This design was run with modified .lib files in place of the original ASAP7 PDK's. Gate delays, capacitances and power were changed (see the excerpt below), so these are not the results of the original ASAP7. The PDK's .lef, .gds and wire RC files are unchanged.

[src/rtl/pw_update.sv]
// pw_update: collects a new 6-digit password twice, writes it to the password RAM and verifies it by readback
//   clk          system clock
//   rst          asynchronous active-low reset
//   pwdigit      password digit, taken on pwenter
//   pwenter      single-cycle digit strobe
//   change_req   single-cycle password change request
//   log_in_ctrl  user logged in (level); dropping it aborts a change
//   isGuest_ctrl logged-in user is a guest (level)
//   intID_ctrl   internal ID of the logged-in user, latched at request time
//   q_PW_RAM     RAM read data
//   addr_PW_RAM  RAM address {2'b00, latched ID}
//   data_PW_RAM  RAM write data
//   wren_PW_RAM  RAM write strobe, one cycle
//   busy         high whenever not idle
//   done         one-cycle pulse on a verified write
//   fail         one-cycle pulse on a rejected or failed change
//   fail_code    01 mismatch, 10 readback error, 11 denied; holds until the next fail
module pw_update #(
   parameter int RD_LAT = 3
) (
   input  logic        clk,
   input  logic        rst,
   input  logic [3:0]  pwdigit,
   input  logic        pwenter,
   input  logic        change_req,
   input  logic        log_in_ctrl,
   input  logic        isGuest_ctrl,
   input  logic [2:0]  intID_ctrl,
   input  logic [23:0] q_PW_RAM,
   output logic [4:0]  addr_PW_RAM,
   output logic [23:0] data_PW_RAM,
   output logic        wren_PW_RAM,
   output logic        busy,
   output logic        done,
   output logic        fail,
   output logic [1:0]  fail_code
);
   localparam logic [3:0] IDLE     = 4'd0;
   localparam logic [3:0] NEW      = 4'd1;
   localparam logic [3:0] CONF     = 4'd2;
   localparam logic [3:0] COMPARE  = 4'd3;
   localparam logic [3:0] WRITE    = 4'd4;
   localparam logic [3:0] RB1      = 4'd5;
   localparam logic [3:0] RB2      = 4'd6;
   localparam logic [3:0] RB_CATCH = 4'd7;
   localparam logic [3:0] VERIFY   = 4'd8;

   logic [3:0]  state;
   logic [2:0]  cnt;
   logic [2:0]  id;
   logic [23:0] new_pw;
   logic [23:0] conf_pw;
   logic [23:0] rb_pw;

   assign busy = state != IDLE;

   always_ff @(posedge clk or negedge rst) begin
      if (!rst) begin
         state       <= IDLE;
         cnt         <= '0;
         id          <= '0;
         new_pw      <= '0;
         conf_pw     <= '0;
         rb_pw       <= '0;
         addr_PW_RAM <= '0;
         data_PW_RAM <= '0;
         wren_PW_RAM <= 1'b0;
         done        <= 1'b0;
         fail        <= 1'b0;
         fail_code   <= '0;
      end else begin
         done <= 1'b0;
         fail <= 1'b0;
         // logout wins over everything, including a write about to be issued
         if (state != IDLE && !log_in_ctrl) begin
            state       <= IDLE;
            wren_PW_RAM <= 1'b0;
         end else begin
            case (state)
               IDLE: if (change_req) begin
                  if (log_in_ctrl && !isGuest_ctrl) begin
                     id      <= intID_ctrl;
                     new_pw  <= '0;
                     conf_pw <= '0;
                     cnt     <= '0;
                     state   <= NEW;
                  end else begin
                     fail      <= 1'b1;
                     fail_code <= 2'b11;
                  end
               end
               NEW: if (pwenter) begin
                  new_pw <= {new_pw[19:0], pwdigit};
                  cnt    <= cnt == 3'd5 ? 3'd0 : cnt + 3'd1;
                  state  <= cnt == 3'd5 ? CONF : NEW;
               end
               CONF: if (pwenter) begin
                  conf_pw <= {conf_pw[19:0], pwdigit};
                  cnt     <= cnt == 3'd5 ? 3'd0 : cnt + 3'd1;
                  state   <= cnt == 3'd5 ? COMPARE : CONF;
               end
               COMPARE: if (new_pw == conf_pw) begin
                  wren_PW_RAM <= 1'b1;
                  addr_PW_RAM <= {2'b00, id};
                  data_PW_RAM <= new_pw;
                  state       <= WRITE;
               end else begin
                  fail      <= 1'b1;
                  fail_code <= 2'b01;
                  state     <= IDLE;
               end
               WRITE: begin
                  wren_PW_RAM <= 1'b0;
                  state       <= RB1;
               end
               RB1: begin
                  cnt   <= '0;
                  state <= RB2;
               end
               // RB2 stretches for longer RAM latencies so q is valid when RB_CATCH ends
               RB2: begin
                  cnt   <= cnt + 3'd1;
                  state <= cnt == 3'(RD_LAT - 3) ? RB_CATCH : RB2;
               end
               RB_CATCH: begin
                  rb_pw <= q_PW_RAM;
                  state <= VERIFY;
               end
               VERIFY: begin
                  done      <= rb_pw == new_pw;
                  fail      <= rb_pw != new_pw;
                  fail_code <= rb_pw != new_pw ? 2'b10 : fail_code;
                  state     <= IDLE;
               end
               default: state <= IDLE;
            endcase
         end
      end
   end
endmodule

[config.mk]
export PLATFORM = asap7
export DESIGN_NAME = pw_update
export DESIGN_NICKNAME = d
export VERILOG_FILES = /design/src/rtl/pw_update.sv
export SDC_FILE = /design/constraint.sdc
export NUM_CORES = 1
export LEC_CHECK = 0
export ABC_CLOCK_PERIOD_IN_PS = 790
export BUFFER_PORTS_ARGS = -buffer_cell BUFx4_ASAP7_75t_R
export CAP_MARGIN = 20
export CELL_PAD_IN_SITES_DETAIL_PLACEMENT = 0
export CELL_PAD_IN_SITES_GLOBAL_PLACEMENT = 1
export CORE_UTILIZATION = 45
export CORNER = TC
export CTS_BUF_LIST = BUFx4_ASAP7_75t_R
export DETAILED_ROUTE_END_ITERATION = 16
export GPL_ROUTABILITY_DRIVEN = 1
export MAX_ROUTING_LAYER = M5
export PLACE_DENSITY = 0.73
export SYNTH_ARGS = -nofsm -noshare
export SYNTH_HDL_FRONTEND = slang
export SYNTH_SLANG_ARGS = --single-unit
export TC_NLDM_LIB_FILES = /design/modified/asap7sc7p5t_AO_RVT_TT_nldm_211120.lib /design/modified/asap7sc7p5t_INVBUF_RVT_TT_nldm_220122.lib /design/modified/asap7sc7p5t_OA_RVT_TT_nldm_211120.lib /design/modified/asap7sc7p5t_SIMPLE_RVT_TT_nldm_211120.lib /design/modified/asap7sc7p5t_SEQ_RVT_TT_nldm_220123.lib
[constraint.sdc]
# times in ps, capacitances in fF
create_clock -name clk -period 790 [get_ports clk]
set_clock_uncertainty 5 [all_clocks]
set_input_delay 79 -clock clk [delete_from_list [all_inputs] [get_ports clk]]
set_output_delay 79 -clock clk [all_outputs]
set_load 5 [all_outputs]
[asap7_excerpts/config.mk]
# Excerpt of asap7/config.mk
# The design's config.mk overrides what is set with ?=.
export DONT_USE_CELLS          = *x1p*_ASAP7* *xp*_ASAP7*
export DONT_USE_CELLS          += SDF* ICG*
export PLACE_DENSITY ?= 0.60
export MIN_ROUTING_LAYER       ?= M2
export MIN_CLK_ROUTING_LAYER   ?= M4
export MAX_ROUTING_LAYER       ?= M7
[asap7_excerpts/tech.lef]
# Excerpt of asap7/lef/asap7_tech_1x_201209.lef
LAYER M2
  TYPE ROUTING ;
  DIRECTION HORIZONTAL ;
  WIDTH 0.018 ;
  PITCH 0.045 0.036 ;
END M2
LAYER M3
  TYPE ROUTING ;
  DIRECTION VERTICAL ;
  PITCH 0.036 ;
  WIDTH 0.018 ;
END M3
LAYER M4
  TYPE ROUTING ;
  DIRECTION HORIZONTAL ;
  PITCH 0.048 ;
  WIDTH 0.024 ;
END M4
LAYER M5
  TYPE ROUTING ;
  DIRECTION VERTICAL ;
  PITCH 0.048 ;
  WIDTH 0.024 ;
END M5
LAYER M6
  TYPE ROUTING ;
  DIRECTION HORIZONTAL ;
  PITCH 0.064 ;
  WIDTH 0.032 ;
END M6
LAYER M7
  TYPE ROUTING ;
  DIRECTION VERTICAL ;
  PITCH 0.064 ;
  WIDTH 0.032 ;
  TYPE ROUTING ;
  DIRECTION VERTICAL ;
END M7
# Excerpt of asap7/lef/asap7sc7p5t_28_R_1x_220121a.lef
SITE asap7sc7p5t
  CLASS CORE ;
  SIZE 0.054 BY 0.270 ;
END asap7sc7p5t
[asap7_excerpts/setRC.tcl]
# Excerpt of asap7/setRC.tcl
# Resistance in kohm and capacitance in fF, per um of wire. Final timing uses extracted values instead.
set_layer_rc -layer M2 -resistance 4.62311E-02 -capacitance 1.84542E-01
set_layer_rc -layer M3 -resistance 3.63251E-02 -capacitance 1.53955E-01
set_layer_rc -layer M4 -resistance 2.03083E-02 -capacitance 1.89434E-01
set_layer_rc -layer M5 -resistance 1.93005E-02 -capacitance 1.71593E-01
set_layer_rc -layer M6 -resistance 1.18619E-02 -capacitance 1.76146E-01
set_layer_rc -layer M7 -resistance 1.25311E-02 -capacitance 1.47030E-01
set_wire_rc -signal -resistance 3.23151E-02 -capacitance 1.73323E-01
set_wire_rc -clock -resistance 5.13971E-02 -capacitance 1.44549E-01
[asap7_excerpts/modified/cells.lib]
/* modified .lib (not the original values) */
/* Excerpt of the modified library that the flow read. Cells: for some kinds of gate, the type with
   the most total area after synthesis of run 1. Some cells of the worst setup path after synthesis
   of run 1 are included. Some of that path's arcs have their delay table, with only the index
   points near the path's slews and loads. Where several tables fit an arc's edges, the slowest sets
   its delay; tables that set no delay on this path are left out. Further tables are examples, with
   their first few index points only. All files have the units and conditions of the first. Other
   cells, attributes and tables are omitted. */
/* /design/modified/asap7sc7p5t_AO_RVT_TT_nldm_211120.lib (modified) */
library (asap7sc7p5t_AO_RVT_TT_nldm_211120) {
  delay_model : table_lookup;
  capacitive_load_unit (1,ff);
  leakage_power_unit : "1pW";
  time_unit : "1ps";
  voltage_unit : "1V";
  nom_voltage : 0.7;
  lu_table_template (delay_template_7x7_x1) {
    variable_1 : input_net_transition;
    variable_2 : total_output_net_capacitance;
  }
  cell (AO21x1_ASAP7_75t_R) {
    area : 0.08748;
    leakage_power () {
      value : 195.346;
    }
    pin (Y) {
      direction : output;
      function : "(A1 * A2) + (B)";
    }
    pin (A1) {
      direction : input;
      capacitance : 0.578266;
    }
    pin (A2) {
      direction : input;
      capacitance : 0.592821;
    }
    pin (B) {
      direction : input;
      capacitance : 0.593566;
    }
  }
  cell (AOI21x1_ASAP7_75t_R) {
    area : 0.11664;
    pin (Y) {
      direction : output;
      function : "(!A1 * !B) + (!A2 * !B)";
      timing () {
        related_pin : "B";
        timing_sense : negative_unate;
        timing_type : combinational;
        when : "(A1 * !A2)";
        cell_rise (delay_template_7x7_x1) {
          index_1 ("5, 10");
          index_2 ("0.36, 0.72, 1.44");
          values ( \
            "5.36921, 6.26842, 8.03352", \
            "6.28587, 7.17, 8.96712" \
          );
        }
      }
    }
    pin (A1) {
      direction : input;
      capacitance : 1.15702;
    }
    pin (A2) {
      direction : input;
      capacitance : 1.00182;
    }
    pin (B) {
      direction : input;
      capacitance : 1.17974;
    }
  }
}
/* /design/modified/asap7sc7p5t_INVBUF_RVT_TT_nldm_220122.lib (modified) */
library (asap7sc7p5t_INVBUF_RVT_TT_nldm_211120) {
  lu_table_template (delay_template_7x7_x1) {
    variable_1 : input_net_transition;
    variable_2 : total_output_net_capacitance;
  }
  cell (BUFx2_ASAP7_75t_R) {
    area : 0.0729;
    leakage_power () {
      value : 105.048;
    }
    pin (Y) {
      direction : output;
      function : "A";
    }
    pin (A) {
      direction : input;
      capacitance : 0.571679;
    }
  }
  cell (BUFx3_ASAP7_75t_R) {
    area : 0.08748;
    pin (Y) {
      direction : output;
      function : "A";
      timing () {
        related_pin : "A";
        timing_sense : positive_unate;
        timing_type : combinational;
        cell_fall (delay_template_7x7_x1) {
          index_1 ("20, 40, 80, 160");
          index_2 ("2.88, 5.76, 11.52");
          values ( \
            "19.8738, 22.9377, 28.2704", \
            "25.0572, 28.2227, 33.7145", \
            "32.2322, 35.5823, 41.2621", \
            "42.1267, 45.7546, 51.6537" \
          );
        }
      }
    }
    pin (A) {
      direction : input;
      capacitance : 0.673661;
    }
  }
  cell (INVx1_ASAP7_75t_R) {
    area : 0.04374;
    leakage_power () {
      value : 39.9039;
    }
    pin (Y) {
      direction : output;
      function : "!A";
      timing () {
        related_pin : "A";
        timing_sense : negative_unate;
        timing_type : combinational;
        cell_rise (delay_template_7x7_x1) {
          index_1 ("5, 10, 20");
          index_2 ("0.72, 1.44");
          values ( \
            "6.56179, 9.34919", \
            "8.26439, 11.0351", \
            "11.0135, 14.5052" \
          );
        }
      }
    }
    pin (A) {
      direction : input;
      capacitance : 0.60133;
    }
  }
}
/* /design/modified/asap7sc7p5t_OA_RVT_TT_nldm_211120.lib (modified) */
library (asap7sc7p5t_OA_RVT_TT_nldm_211120) {
  lu_table_template (delay_template_7x7_x1) {
    variable_1 : input_net_transition;
    variable_2 : total_output_net_capacitance;
  }
  power_lut_template (power_template_7x7_x1) {
    variable_1 : input_transition_time;
    variable_2 : total_output_net_capacitance;
  }
  cell (OAI21x1_ASAP7_75t_R) {
    area : 0.11664;
    leakage_power () {
      value : 175.106;
    }
    pin (Y) {
      direction : output;
      function : "(!A1 * !A2) + (!B)";
      timing () {
        related_pin : "A1";
        timing_sense : negative_unate;
        timing_type : combinational;
        cell_rise (delay_template_7x7_x1) {
          index_1 ("5, 10");
          index_2 ("0.72, 1.44, 2.88");
          values ( \
            "7.64538, 9.75424, 13.9395", \
            "8.76796, 10.898, 15.1097" \
          );
        }
      }
      internal_power () {
        related_pin : "B";
        when : "(!A1 * A2)";
        rise_power (power_template_7x7_x1) {
          index_1 ("5, 10");
          index_2 ("0.72, 1.44");
          values ( \
            "0.656231, 0.663279", \
            "0.637116, 0.649881" \
          );
        }
      }
    }
    pin (A1) {
      direction : input;
      capacitance : 1.346;
    }
    pin (A2) {
      direction : input;
      capacitance : 1.15252;
    }
    pin (B) {
      direction : input;
      capacitance : 1.51333;
    }
  }
}
/* /design/modified/asap7sc7p5t_SIMPLE_RVT_TT_nldm_211120.lib (modified) */
library (asap7sc7p5t_SIMPLE_RVT_TT_nldm_211120) {
  lu_table_template (delay_template_7x7_x1) {
    variable_1 : input_net_transition;
    variable_2 : total_output_net_capacitance;
  }
  power_lut_template (power_template_7x7_x1) {
    variable_1 : input_transition_time;
    variable_2 : total_output_net_capacitance;
  }
  cell (AND2x2_ASAP7_75t_R) {
    area : 0.08748;
    leakage_power () {
      value : 209.7;
    }
    pin (Y) {
      direction : output;
      function : "(A * B)";
      timing () {
        related_pin : "B";
        timing_sense : positive_unate;
        timing_type : combinational;
        cell_fall (delay_template_7x7_x1) {
          index_1 ("5, 10, 20, 40");
          index_2 ("1.44, 2.88");
          values ( \
            "11.5946, 13.4823", \
            "12.6257, 14.5238", \
            "14.8672, 16.753", \
            "18.8079, 20.7591" \
          );
        }
      }
    }
    pin (A) {
      direction : input;
      capacitance : 0.454326;
    }
    pin (B) {
      direction : input;
      capacitance : 0.494743;
    }
  }
  cell (NAND2x1_ASAP7_75t_R) {
    area : 0.08748;
    leakage_power () {
      value : 92.1479;
    }
    pin (Y) {
      direction : output;
      function : "(!A) + (!B)";
      timing () {
        related_pin : "A";
        timing_sense : negative_unate;
        timing_type : combinational;
        cell_rise (delay_template_7x7_x1) {
          index_1 ("5, 10, 20");
          index_2 ("0.72, 1.44");
          values ( \
            "7.8866, 10.1394", \
            "9.1903, 11.517", \
            "11.9705, 14.2534" \
          );
        }
      }
    }
    pin (A) {
      direction : input;
      capacitance : 1.31694;
    }
    pin (B) {
      direction : input;
      capacitance : 1.31714;
    }
  }
  cell (NOR2x1_ASAP7_75t_R) {
    area : 0.08748;
    leakage_power () {
      value : 65.6502;
    }
    pin (Y) {
      direction : output;
      function : "(!A * !B)";
      timing () {
        related_pin : "A";
        timing_sense : negative_unate;
        timing_type : combinational;
        cell_rise (delay_template_7x7_x1) {
          index_1 ("5, 10, 20");
          index_2 ("0.72, 1.44");
          values ( \
            "9.97086, 12.985", \
            "11.5862, 14.6242", \
            "14.151, 17.5314" \
          );
        }
      }
    }
    pin (A) {
      direction : input;
      capacitance : 1.2517;
    }
    pin (B) {
      direction : input;
      capacitance : 1.27147;
    }
  }
  cell (OR3x1_ASAP7_75t_R) {
    area : 0.08748;
    leakage_power () {
      value : 92.8593;
    }
    pin (Y) {
      direction : output;
      function : "(A) + (B) + (C)";
    }
    pin (A) {
      direction : input;
      capacitance : 0.567849;
    }
    pin (B) {
      direction : input;
      capacitance : 0.53094;
    }
    pin (C) {
      direction : input;
      capacitance : 0.531214;
    }
  }
  cell (OR5x1_ASAP7_75t_R) {
    area : 0.11664;
    pin (Y) {
      direction : output;
      function : "(A) + (B) + (C) + (D) + (E)";
      timing () {
        related_pin : "E";
        timing_sense : positive_unate;
        timing_type : combinational;
        cell_fall (delay_template_7x7_x1) {
          index_1 ("5, 10, 20");
          index_2 ("0.72, 1.44, 2.88, 5.76");
          values ( \
            "48.6082, 53.4848, 61.2359, 73.9319", \
            "49.7872, 54.6246, 62.4205, 75.112", \
            "51.8038, 56.6468, 64.4363, 77.1257" \
          );
        }
      }
    }
    pin (A) {
      direction : input;
      capacitance : 0.495995;
    }
    pin (B) {
      direction : input;
      capacitance : 0.45088;
    }
    pin (C) {
      direction : input;
      capacitance : 0.449286;
    }
    pin (D) {
      direction : input;
      capacitance : 0.449891;
    }
    pin (E) {
      direction : input;
      capacitance : 0.485706;
    }
  }
  cell (TIEHIx1_ASAP7_75t_R) {
    area : 0.04374;
    leakage_power () {
      value : 0.911906;
    }
    pin (H) {
      direction : output;
      function : "1";
    }
  }
  cell (XOR2x2_ASAP7_75t_R) {
    area : 0.16038;
    leakage_power () {
      value : 323.048;
    }
    pin (Y) {
      direction : output;
      function : "(A * !B) + (!A * B)";
      timing () {
        related_pin : "B";
        timing_sense : positive_unate;
        timing_type : combinational;
        when : "!A";
        cell_fall (delay_template_7x7_x1) {
          index_1 ("40, 80");
          index_2 ("1.44, 2.88");
          values ( \
            "23.5843, 26.0172", \
            "28.7217, 31.2881" \
          );
        }
      }
      internal_power () {
        related_pin : "B";
        when : "!A";
        rise_power (power_template_7x7_x1) {
          index_1 ("5, 10, 20");
          index_2 ("1.44, 2.88, 5.76");
          values ( \
            "0.204001, 0.210381, 0.218536", \
            "0.201114, 0.207846, 0.216115", \
            "0.198242, 0.204237, 0.209038" \
          );
        }
      }
    }
    pin (A) {
      direction : input;
      capacitance : 1.03134;
    }
    pin (B) {
      direction : input;
      capacitance : 1.08867;
    }
  }
}
/* /design/modified/asap7sc7p5t_SEQ_RVT_TT_nldm_220123.lib (modified) */
library (asap7sc7p5t_SEQ_RVT_TT_nldm_220123) {
  lu_table_template (delay_template_7x7) {
    variable_1 : input_net_transition;
    variable_2 : total_output_net_capacitance;
  }
  power_lut_template (passive_power_template_7x1) {
    variable_1 : input_transition_time;
  }
  cell (DFFASRHQNx1_ASAP7_75t_R) {
    area : 0.37908;
    leakage_power () {
      value : 429.947;
    }
    pin (QN) {
      direction : output;
      function : "IQN";
      timing () {
        related_pin : "CLK";
        timing_sense : non_unate;
        timing_type : rising_edge;
        cell_fall (delay_template_7x7) {
          index_1 ("5, 10");
          index_2 ("2.88, 5.76");
          values ( \
            "67.2161, 80.6453", \
            "68.9454, 82.3745" \
          );
        }
      }
    }
    pin (CLK) {
      direction : input;
      capacitance : 0.634172;
      internal_power () {
        when : "(!D * !RESETN * !SETN * !QN)";
        rise_power (passive_power_template_7x1) {
          index_1 ("5, 10");
          values ( \
            "0.443243, 0.438419" \
          );
        }
      }
    }
    pin (D) {
      direction : input;
      capacitance : 0.7695;
    }
    pin (RESETN) {
      direction : input;
      capacitance : 1.01351;
    }
    pin (SETN) {
      direction : input;
      capacitance : 1.47885;
    }
    ff (IQN,IQNN) {
      clear : "!SETN";
      clocked_on : "CLK";
      next_state : "!D";
      preset : "!RESETN";
    }
  }
}
Results with the modified .lib:
* Use of the excerpt's cells after synthesis of run 1
** Cells by type
- DFFASRHQNx1 :: number 114, area 43.215 µm²
- XOR2x2 :: number 39, area 6.255 µm²
- OAI21x1 :: number 43, area 5.016 µm²
- AO21x1 :: number 46, area 4.024 µm²
- OR3x1 :: number 46, area 4.024 µm²
- AOI21x1 :: number 28, area 3.266 µm²
- NOR2x1 :: number 34, area 2.974 µm²
- AND2x2 :: number 28, area 2.449 µm²
- INVx1 :: number 53, area 2.318 µm²
- BUFx2 :: number 27, area 1.968 µm²
- NAND2x1 :: number 17, area 1.487 µm²
- OR5x1 :: number 8, area 0.933 µm²
- BUFx3 :: number 5, area 0.437 µm²
- TIEHIx1 :: number 1, area 0.044 µm²
- other types (13) :: number 64, area 7.071 µm²
- total :: number 553, area 85.483 µm²

* Worst setup path after synthesis of run 1, arc by arc
Ideal clock, no wire load.
** Launch
- Path kind :: reg2reg
- Launch clock arrival :: 0.0 ps
** Arc by arc
- DFFASRHQNx1 :: timing arc CLK->QN, transitions rise->fall, input slew 0.0 ps, output load 5.16 fF, cell delay 76.1 ps
- XOR2x2 :: timing arc B->Y, transitions fall->fall, input slew 52.6 ps, output load 1.05 fF, cell delay 24.5 ps
- OR5x1 :: timing arc E->Y, transitions fall->fall, input slew 7.6 ps, output load 0.57 fF, cell delay 48.2 ps
- OR4x1 :: timing arc A->Y, transitions fall->fall, input slew 16.1 ps, output load 1.03 fF, cell delay 38.2 ps
- OR5x1 :: timing arc E->Y, transitions fall->fall, input slew 17.4 ps, output load 3.95 fF, cell delay 68.6 ps
- BUFx3 :: timing arc A->Y, transitions fall->fall, input slew 41.1 ps, output load 5.80 fF, cell delay 28.5 ps
- AND2x2 :: timing arc B->Y, transitions fall->fall, input slew 15.1 ps, output load 1.18 fF, cell delay 13.4 ps
- AOI21x1 :: timing arc B->Y, transitions fall->rise, input slew 5.7 ps, output load 0.77 fF, cell delay 6.5 ps
** End of the path
- Data arrival time :: 304.1 ps
- Data required time :: 763.8 ps
- Setup slack :: 459.7 ps

Results with the modified .lib:
==> impl_metrics.ini, run 1 <==
[outcome]
status = completed

[grt]
overflow = 0
first_global_vias = 5243
grtUsageTotal_pct = 11.8
grt_pass1_wl_um = 2810
grt_max_degree = 59

[worst_hold_path]
hold_class = in2async

[timing]
hold_violations = 0
period_minus_slack_ps = 460
relSlewSlack_pct = 15.5
post-route-worst-setup-slack_ps = 330
fmax_ghz = 2.17
rsz0062_at_grt = no
fin_tns_setup_ps = 0
tightestPinTransition_ps = 270
slew_violations = 0
finalSetupViolCount = 0
fin_crit_sh_pct = 58.3

[placement]
post-place-ws_ps = 334
numPortBuffers = 69
dp_hpwl_um = 1270
gp_congestion = 0.583

[floorplan]
die_x_um = 15.8
core_area_um2 = 185
io_pins = 72
dieArea_um2 = 249
initial_core_util_pct = 46.2
die_h_um = 15.8
rows = 50

[run]
max_cap_viol_count = 0

[yosys]
synthTopCellsByArea = DFFASRHQNx1 (51%), XOR2x2 (7.3%), OAI21x1 (5.9%)
ys_warn_count = 1
ys_ff_latch = 114
synth_top_cell_area_share_pct = 50.6
syn_inst = 553
synth_area_leader_cell = DFFASRHQNx1
ys_seq_area_share_pct = 50.6
synth_area_per_cell_um2 = 0.155
netlist_area_um2 = 85.5
synth.distinct_cells = 27

[clock_network]
clkSinkCount = 114
hold_buffers = 0
htreeDepth = 4
cts-root-buf = BUFx4
clock_latency_ps = 62
cts_tree = done
cts_setup_buffers = 0
numCtsBuffers = 17
cts.path.max_buffers = 2
clkTransAtPathRegs_ps = 21
cts_resized = 0

[route]
routedWlPerCell_um = 2.12
viasPerCell = 6.60
drc = 0
vias = 5526
wl_m2_um = 722
m3WireLength_um = 897
firstDrtPassIters = 3
wl_m4_um = 109
drt-initial-drc-count = 147
drt_wl_total_um = 1780
antenna_left = 0

[critical_path]
crit_chain = OR2x2, OR5x1, OR4x1, OR5x1, NAND2x1, OA21x2
reg2reg_to = data_PW_RAM[2]
critPathTopFamily = simple AND/OR/NAND/NOR gates
cp_slowest_cell = OR5x1
critPathBufInv = 0
critical_path_class = reg2reg
cpPeakStageDelay_ps = 138
crit_fanout = 31
endpoint_kind = register
worstPathArrival_ps = 498
crit_path_start_kind = register
cp.required_ps = 827
worstRegToRegCells = 6
rrSetupSlack_ps = 330
cp_common_cell = OR5x1
r2r_start = state[1]

[power]
peakVddDrop_mv = 2.39
leakage_nw = 95.3
power.density_mw_per_mm2 = 9210

[finish]
seq_area_um2 = 43.2
multi_input_area_um2 = 37.3
nets = 761
mostFrequentLayoutCells = DFFASRHQNx1 (114), TIEHIx1 (114), BUFx4 (86)
num-fill-cells = 996
n_antenna_cell = 0
syn_to_final_growth_pct = 18.3
layout-drive-gt1-share_pct = 25.8
## metal layers
| layer | GRT usage, % | part of all wire [%] |
|---|---|---|
| M7 | - | 0 |
| M4 | 2.43 | 6.1 |
| M3 | 18.1 | 51 |
| M5 | 2.58 | 2.6 |
| M2 | 21.5 | 41 |
| M6 | - | 0 |
## cells by family after synthesis
| logic type | after synthesis | share of synthesized area [%] |
|---|---|---|
| buffers and inverters | 86 | 5.70 |
| AND/OR/NAND/NOR | 173 | 18.4 |
| AO/OA/AOI/OAI | 128 | 15.9 |
| flip-flops | 114 | 50.6 |
| other | 2 | 0.102 |
| XOR/XNOR | 50 | 9.38 |
## worst max path at each step
| stage | startpoint | endpoint | slack [ps] | cells after the start |
|---|---|---|---|---|
| after floorplan | new_pw[10] | data_PW_RAM[15] | 460 | 7 |
| after CTS | state[1] | data_PW_RAM[2] | 329 | 6 |
| after detailed placement | state[1] | data_PW_RAM[2] | 334 | 6 |
| final | state[1] | data_PW_RAM[2] | 330 | 6 |
| after global placement | state[1] | data_PW_RAM[14] | 342 | 6 |
| after global routing | state[1] | data_PW_RAM[2] | 315 | 6 |
## synthesized netlist by cell type, drive strengths merged
cell type  instances
AND2              28
NAND3              1
AO32               1
AND4               5
DFFASRHQN        114
TIELO              1
AOI211             1
NOR2              34
INV               53
NAND2             17
XNOR2             11
AO21              46
AND3              19
AO221              1
OAI21             43
XOR2              39
OA21               5
AOI21             28
OR5                8
BUF               33
TIEHI              1
OR2                3
OR3               46
OA211              3
OR4               12
## worst register-to-register path: cells and delay by family (launching register included)
kind,cells,stage delay [ps]
compound gates,1,20
simple gates,5,318
flops,1,99
## flip-flops by register name, indices dropped and copies added (netlist names)
signal and cells:
conf_pw 24, data_PW_RAM 24, new_pw 24, rb_pw 24, state 4, addr_PW_RAM 3, cnt 3, id 3
fail_code 2, done 1, fail 1, wren_PW_RAM 1
## power by group
group          total (W)  switching, W  leakage (nW)  internal (W)
Sequential      0.000441     0.0000837          30.0      0.000358
Combinational   0.000330      0.000138          62.8      0.000192
Clock           0.000160     0.0000820          2.49     0.0000778
## stage by stage
step	hold WS, ps	instance area, um2	utilization (%)	instances	power [W]
detailed placement	48.8	98.1	53.0	805	0.000778
global route	14.9	101	54.6	837	0.000955
floorplan	46.6	90.5	-	667	0.000715
global placement	48.5	98.1	53.0	805	0.000774
CTS	24.5	101	54.6	837	0.000933
finish	18.2	101	54.6	837	0.000932
## cell type report
type / count / share of cell area, %
Sequential cell: 114 / 42.7
Multi-Input combinational cell: 351 / 36.9
Timing Repair Buffer: 71 / 7.14
Tie cell: 116 / 5.02
Tap cell: 100 / 2.88
Inverter: 53 / 2.29
Clock buffer: 17 / 1.72
Clock inverter: 15 / 1.31
Note: power is estimated with default switching activity, not from simulation.
==> inputs of run 2 (changes only) <==
--- a/config.mk
+++ b/config.mk
@@ -5,7 +5,7 @@
 export SDC_FILE = /design/constraint.sdc
 export NUM_CORES = 1
 export LEC_CHECK = 0
-export ABC_CLOCK_PERIOD_IN_PS = 790
+export ABC_CLOCK_PERIOD_IN_PS = 400
 export BUFFER_PORTS_ARGS = -buffer_cell BUFx4_ASAP7_75t_R
 export CAP_MARGIN = 20
 export CELL_PAD_IN_SITES_DETAIL_PLACEMENT = 0
@@ -16,7 +16,7 @@
 export DETAILED_ROUTE_END_ITERATION = 16
 export GPL_ROUTABILITY_DRIVEN = 1
 export MAX_ROUTING_LAYER = M5
-export PLACE_DENSITY = 0.73
+export PLACE_DENSITY = 0.76
 export SYNTH_ARGS = -nofsm -noshare
 export SYNTH_HDL_FRONTEND = slang
 export SYNTH_SLANG_ARGS = --single-unit
==> constraint.sdc (replaced) <==
# times in ps, capacitances in fF
create_clock -name clk -period 400 [get_ports clk]
set_clock_uncertainty 5 [all_clocks]
set_input_delay 40 -clock clk [delete_from_list [all_inputs] [get_ports clk]]
set_output_delay 40 -clock clk [all_outputs]
set_load 5 [all_outputs]
Results with the modified .lib:
==> run 2 against run 1 <==
  * Final cell count is 8.7% higher
  * Power is 100% higher
  * Flip-flop and latch count stayed put
  * Combinational power is 130% higher
  * Wire length is 0.39% higher
  * Sequential power is 86% higher
  * Global-route usage hardly changed
  * Maximum frequency is 35% higher
  * Critical path type unchanged
  * Largest cell class unchanged
==> impl_metrics.ini, run 2 (same netlist as run 1, synthesis figures left out) <==
[grt]
first_global_vias = 5515
grt_max_degree = 59
overflow = 0
grt_pass1_wl_um = 2820
grtUsageTotal_pct = 11.8

[critical_path]
worstPathArrival_ps = 381
crit_fanout = 31
crit_path_start_kind = register
cp.required_ps = 438
cp_slowest_cell = DFFASRHQNx1
cp_common_cell = OR5x1
crit_chain = XOR2x2, OR5x1, OR4x1, OR5x1, BUFx3, NAND2x1, OA21x2
cpPeakStageDelay_ps = 75
endpoint_kind = register
critical_path_class = reg2reg

[route]
drt-initial-drc-count = 170
drt_wl_total_um = 1780
maxUsedRoutingLayer = M5
routedWlPerCell_um = 1.96
vias = 5803
drc = 0
firstDrtPassIters = 4
wl_m4_um = 140
wl_m2_um = 683
m3WireLength_um = 915
viasPerCell = 6.38
antenna_left = 0

[timing]
slew_violations = 0
relSlewSlack_pct = 43.6
fin_crit_sh_pct = 85.5
hold_violations = 0
rsz0062_at_grt = no
period_minus_slack_ps = 342
fmax_ghz = 2.92
fin_tns_setup_ps = 0
finalSetupViolCount = 0
tightestPinTransition_ps = 180

[clock_network]
clkTransAtPathRegs_ps = 19
cts-root-buf = BUFx4
cts.path.max_buffers = 2
numCtsBuffers = 17
cts_setup_buffers = 0
htreeDepth = 4
cts_tree = done
clkSinkCount = 114
clock_latency_ps = 64

[finish]
layout-drive-gt1-share_pct = 32.6
mostFrequentLayoutCells = DFFASRHQNx1 (114), TIEHIx1 (114), BUFx4 (86)
num-fill-cells = 942
nets = 838
fin_area_um2 = 107
n_antenna_cell = 0
syn_to_final_growth_pct = 24.8

[floorplan]
die_x_um = 15.8
die_h_um = 15.8
core_area_um2 = 185
initial_core_util_pct = 46.2
rows = 50
dieArea_um2 = 249
io_pins = 72

[placement]
gp_congestion = 0.604
numPortBuffers = 69
dp_hpwl_um = 1310
place_area_um2 = 100

[power]
leakage_nw = 101
power.density_mw_per_mm2 = 17700
peakVddDrop_mv = 5.30

[outcome]
status = completed

[run]
max_cap_viol_count = 0

[worst_hold_path]
hold_class = in2async
run 2: worst paths after layout:
check                                  start              to  slack, ps  depth (start not counted)
worst min register to register  fail_code[0]    fail_code[0]         48                          1
max in group asynchronous                rst      new_pw[14]        244                          3
worst max-delay path             conf_pw[10]  data_PW_RAM[3]         58                          7
worst min-delay path                     rst  data_PW_RAM[8]          1                          2
min in group clk                q_PW_RAM[14]       rb_pw[14]          3                          3
worst max register to register   conf_pw[10]  data_PW_RAM[3]         58                          7
run 2: report_power, final:
group	internal (W)	switching [W]
Sequential	0.000706	0.000114
Combinational	0.000439	0.000329
Clock	0.000145	0.000149
Total	0.00129	0.000593
run 2: per-stage QoR:
step                      worst slack, ps  util, %  std cells  hold slack [ps]  power, W
final                                57.9     57.6        910             1.40   0.00188
after global routing                 48.6     57.6        910            0.103   0.00193
after CTS                            60.8     56.7        888            0.154   0.00188
after detailed placement             66.9     54.1        828             48.6   0.00159
after global placement               70.2     54.1        828             48.5   0.00158
after floorplan                      69.7        -        667             13.8   0.00141
run 2: timing repair:
item | CTS | global route
hold buffers | 32 | 22
endpoints found under the setup margin | 0 | 0
endpoints found under the hold margin | 45 | 22
resized for setup | 0 | 0
run 2: cell type report:
type / instances / area, um2 / area share, %
clock buffer: 17 / 1.74 / 1.63
clock inverter: 11 / 0.773 / 0.724
inverter: 53 / 2.32 / 2.17
multi-input combinational: 351 / 37.3 / 35.0
sequential: 114 / 43.2 / 40.5
tap: 100 / 2.92 / 2.73
tie: 116 / 5.07 / 4.76
timing repair buffer: 148 / 13.3 / 12.5
run 2: critical path, delay by kind of cell, from the launching register on:
kind,cells,cell delay (ps)
flops,1,75
simple gates,4,158
buf+inv,1,34
compound gates,1,17
xor+xnor,1,26
run 2: routing by layer:
metal	vias up	GRT usage, %
M5	0	2.50
M2	3248	21.1
M4	46	2.50
M3	291	18.3
M1	2218	-
M7	-	-
M6	0	-
==> inputs of run 3 (changes only) <==
--- a/config.mk
+++ b/config.mk
@@ -9,8 +9,8 @@
 export BUFFER_PORTS_ARGS = -buffer_cell BUFx4_ASAP7_75t_R
 export CAP_MARGIN = 20
 export CELL_PAD_IN_SITES_DETAIL_PLACEMENT = 0
-export CELL_PAD_IN_SITES_GLOBAL_PLACEMENT = 1
-export CORE_UTILIZATION = 45
+export CELL_PAD_IN_SITES_GLOBAL_PLACEMENT = 2
+export CORE_UTILIZATION = 38
 export CORNER = TC
 export CTS_BUF_LIST = BUFx4_ASAP7_75t_R
 export DETAILED_ROUTE_END_ITERATION = 16
Results with the modified .lib:
==> run 3 against run 2 <==
  * Clock-buffer cell count unchanged
  * Global-route usage down 1.1 points
  * Critical path depth unchanged
  * Critical endpoint is now data_PW_RAM[1]
==> impl_metrics.ini, run 3 (same netlist as run 1, synthesis figures left out) <==
[critical_path]
endpoint = data_PW_RAM[1]
cpPeakStageDelay_ps = 90
worstSetupStartpoint = new_pw[20]
reg2reg_to = data_PW_RAM[1]
cp_common_cell = OR4x1
r2r_start = new_pw[20]
worstRegToRegCells = 7
crit_fanout = 31
rrSetupSlack_ps = 53
crit_chain = XOR2x2, OR4x1, OR4x1, OR5x1, BUFx3, NAND2x1, OA21x2
cp_slowest_cell = DFFASRHQNx1
cp.required_ps = 438
critical_path_class = reg2reg
worstPathArrival_ps = 385
crit_path_start_kind = register
endpoint_kind = register

[clock_network]
cts_resized = 0
clock_latency_ps = 61
numCtsBuffers = 17
clkSinkCount = 114
htreeDepth = 4
cts.path.max_buffers = 2
cts_tree = done
clkTransAtPathRegs_ps = 21
cts-root-buf = BUFx4

[outcome]
status = completed

[timing]
post-route-worst-setup-slack_ps = 52.6
fmax_ghz = 2.88
relSlewSlack_pct = 46.3
period_minus_slack_ps = 347
fin_tns_setup_ps = 0
rsz0062_at_grt = no
slew_violations = 0
tightestPinTransition_ps = 172
hold_violations = 0
whs_ps = 3.88
fin_crit_sh_pct = 86.9
finalSetupViolCount = 0

[power]
p_int_w = 0.00129
peakVddDrop_mv = 4.42
seqPwrFrac_pct = 43.7
combinationalPowerShare_pct = 39.7
leakage_nw = 101
p_sw_share_pct = 32.0
power_w = 0.00190
switchingPower_w = 0.000607
clkPwrFrac_pct = 16.6
power.density_mw_per_mm2 = 17700

[grt]
grtUsageTotal_pct = 10.7
first_global_vias = 5592
grt_pass1_wl_um = 2950
grt_max_degree = 67
overflow = 0

[floorplan]
initial_core_util_pct = 38.5
io_pins = 72
die_h_um = 17.0
core_area_um2 = 222
rows = 55
die_x_um = 17.0
dieArea_um2 = 289

[route]
routedWlPerCell_um = 2.02
firstDrtPassIters = 3
drt-initial-drc-count = 130
viasPerCell = 6.23
drt_wl_total_um = 1870
vias = 5764
antenna_left = 0
drc = 0

[finish]
mostFrequentLayoutCells = DFFASRHQNx1 (114), TIEHIx1 (114), BUFx4 (86)
stdcell_count = 925
n_antenna_cell = 0
nets = 839
layout-drive-gt1-share_pct = 32.9
syn_to_final_growth_pct = 25.9

[worst_hold_path]
hold_class = in2reg

[run]
max_cap_viol_count = 0

[placement]
post-place-cells = 834
numPortBuffers = 69
post-place-ws_ps = 61.8
gp_congestion = 0.593
dp_hpwl_um = 1340
==> run 3: cell count changes in the layout (fill, tap and decap cells not counted) <==
| cell | delta |
|---|---|
| BUFx2 | +5 |
| BUFx3 | -5 |
| INVx4 | +2 |
| BUFx6f | +1 |
| CKINVDCx5p33 | +1 |
| INVx1 | +1 |
| INVx2 | -1 |
| INVx3 | +1 |
==> run 3: power groups by stage <==
| stage | Clock, W | Sequential, W | Combinational (W) |
|---|---|---|---|
| after floorplan | 0 | 0.000835 | 0.000578 |
| after global placement | 0 | 0.000846 | 0.000734 |
| after detailed placement | 0 | 0.000847 | 0.000738 |
| after CTS | 0.000319 | 0.000832 | 0.000750 |
| after global routing | 0.000331 | 0.000837 | 0.000784 |
| final | 0.000316 | 0.000830 | 0.000755 |
==> run 3: worst min-delay path by stage <==
stage	start	end	cells past startpoint
after floorplan	rst	addr_PW_RAM[0]	0
after global placement	fail_code[0]	fail_code[0]	1
after detailed placement	fail_code[0]	fail_code[0]	1
after CTS	q_PW_RAM[22]	rb_pw[22]	3
after global routing	log_in_ctrl	done	3
final	log_in_ctrl	done	3
==> run 3: worst max-delay path, delay by kind of cell, from the launching register on <==
kind | cells | cell delay [ps]
buf+inv | 1 | 36
simple gates | 4 | 147
xor+xnor | 1 | 27
flops | 1 | 90
compound gates | 1 | 17
==> run 3: final cells by class <==
type	instances	area, um2
clock inverters	15	1.33
tie cells	116	5.07
well taps	110	3.21
multi-input cells	351	37.3
inverters	53	2.32
clock buffers	17	1.74
flip-flops and latches	114	43.2
fillers	1138	115
repair buffers	149	13.4
==> run 3: repair_timing <==
| action | 4_1_cts | 5_1_grt |
|---|---|---|
| setup buffers | 0 | 0 |
| endpoints found under the hold margin | 83 | 23 |
| hold buffers | 39 | 20 |
==> run 3: per-stage QoR <==
stage,area (um2),util (%)
floorplan,90.5,-
finish,108,48.4
CTS,106,47.8
global placement,100,45.1
global route,108,48.4
detailed placement,100,45.1
==> run 3: routing by layer <==
layer / up-vias / global-route usage [%] / wire length, um
M1: 2224 / - / -
M2: 3251 / 19.9 / 787
M3: 239 / 16.2 / 932
M4: 50 / 2.13 / 106
M5: 0 / 2.11 / 39
M6: 0 / - / 0
M7: - / - / 0
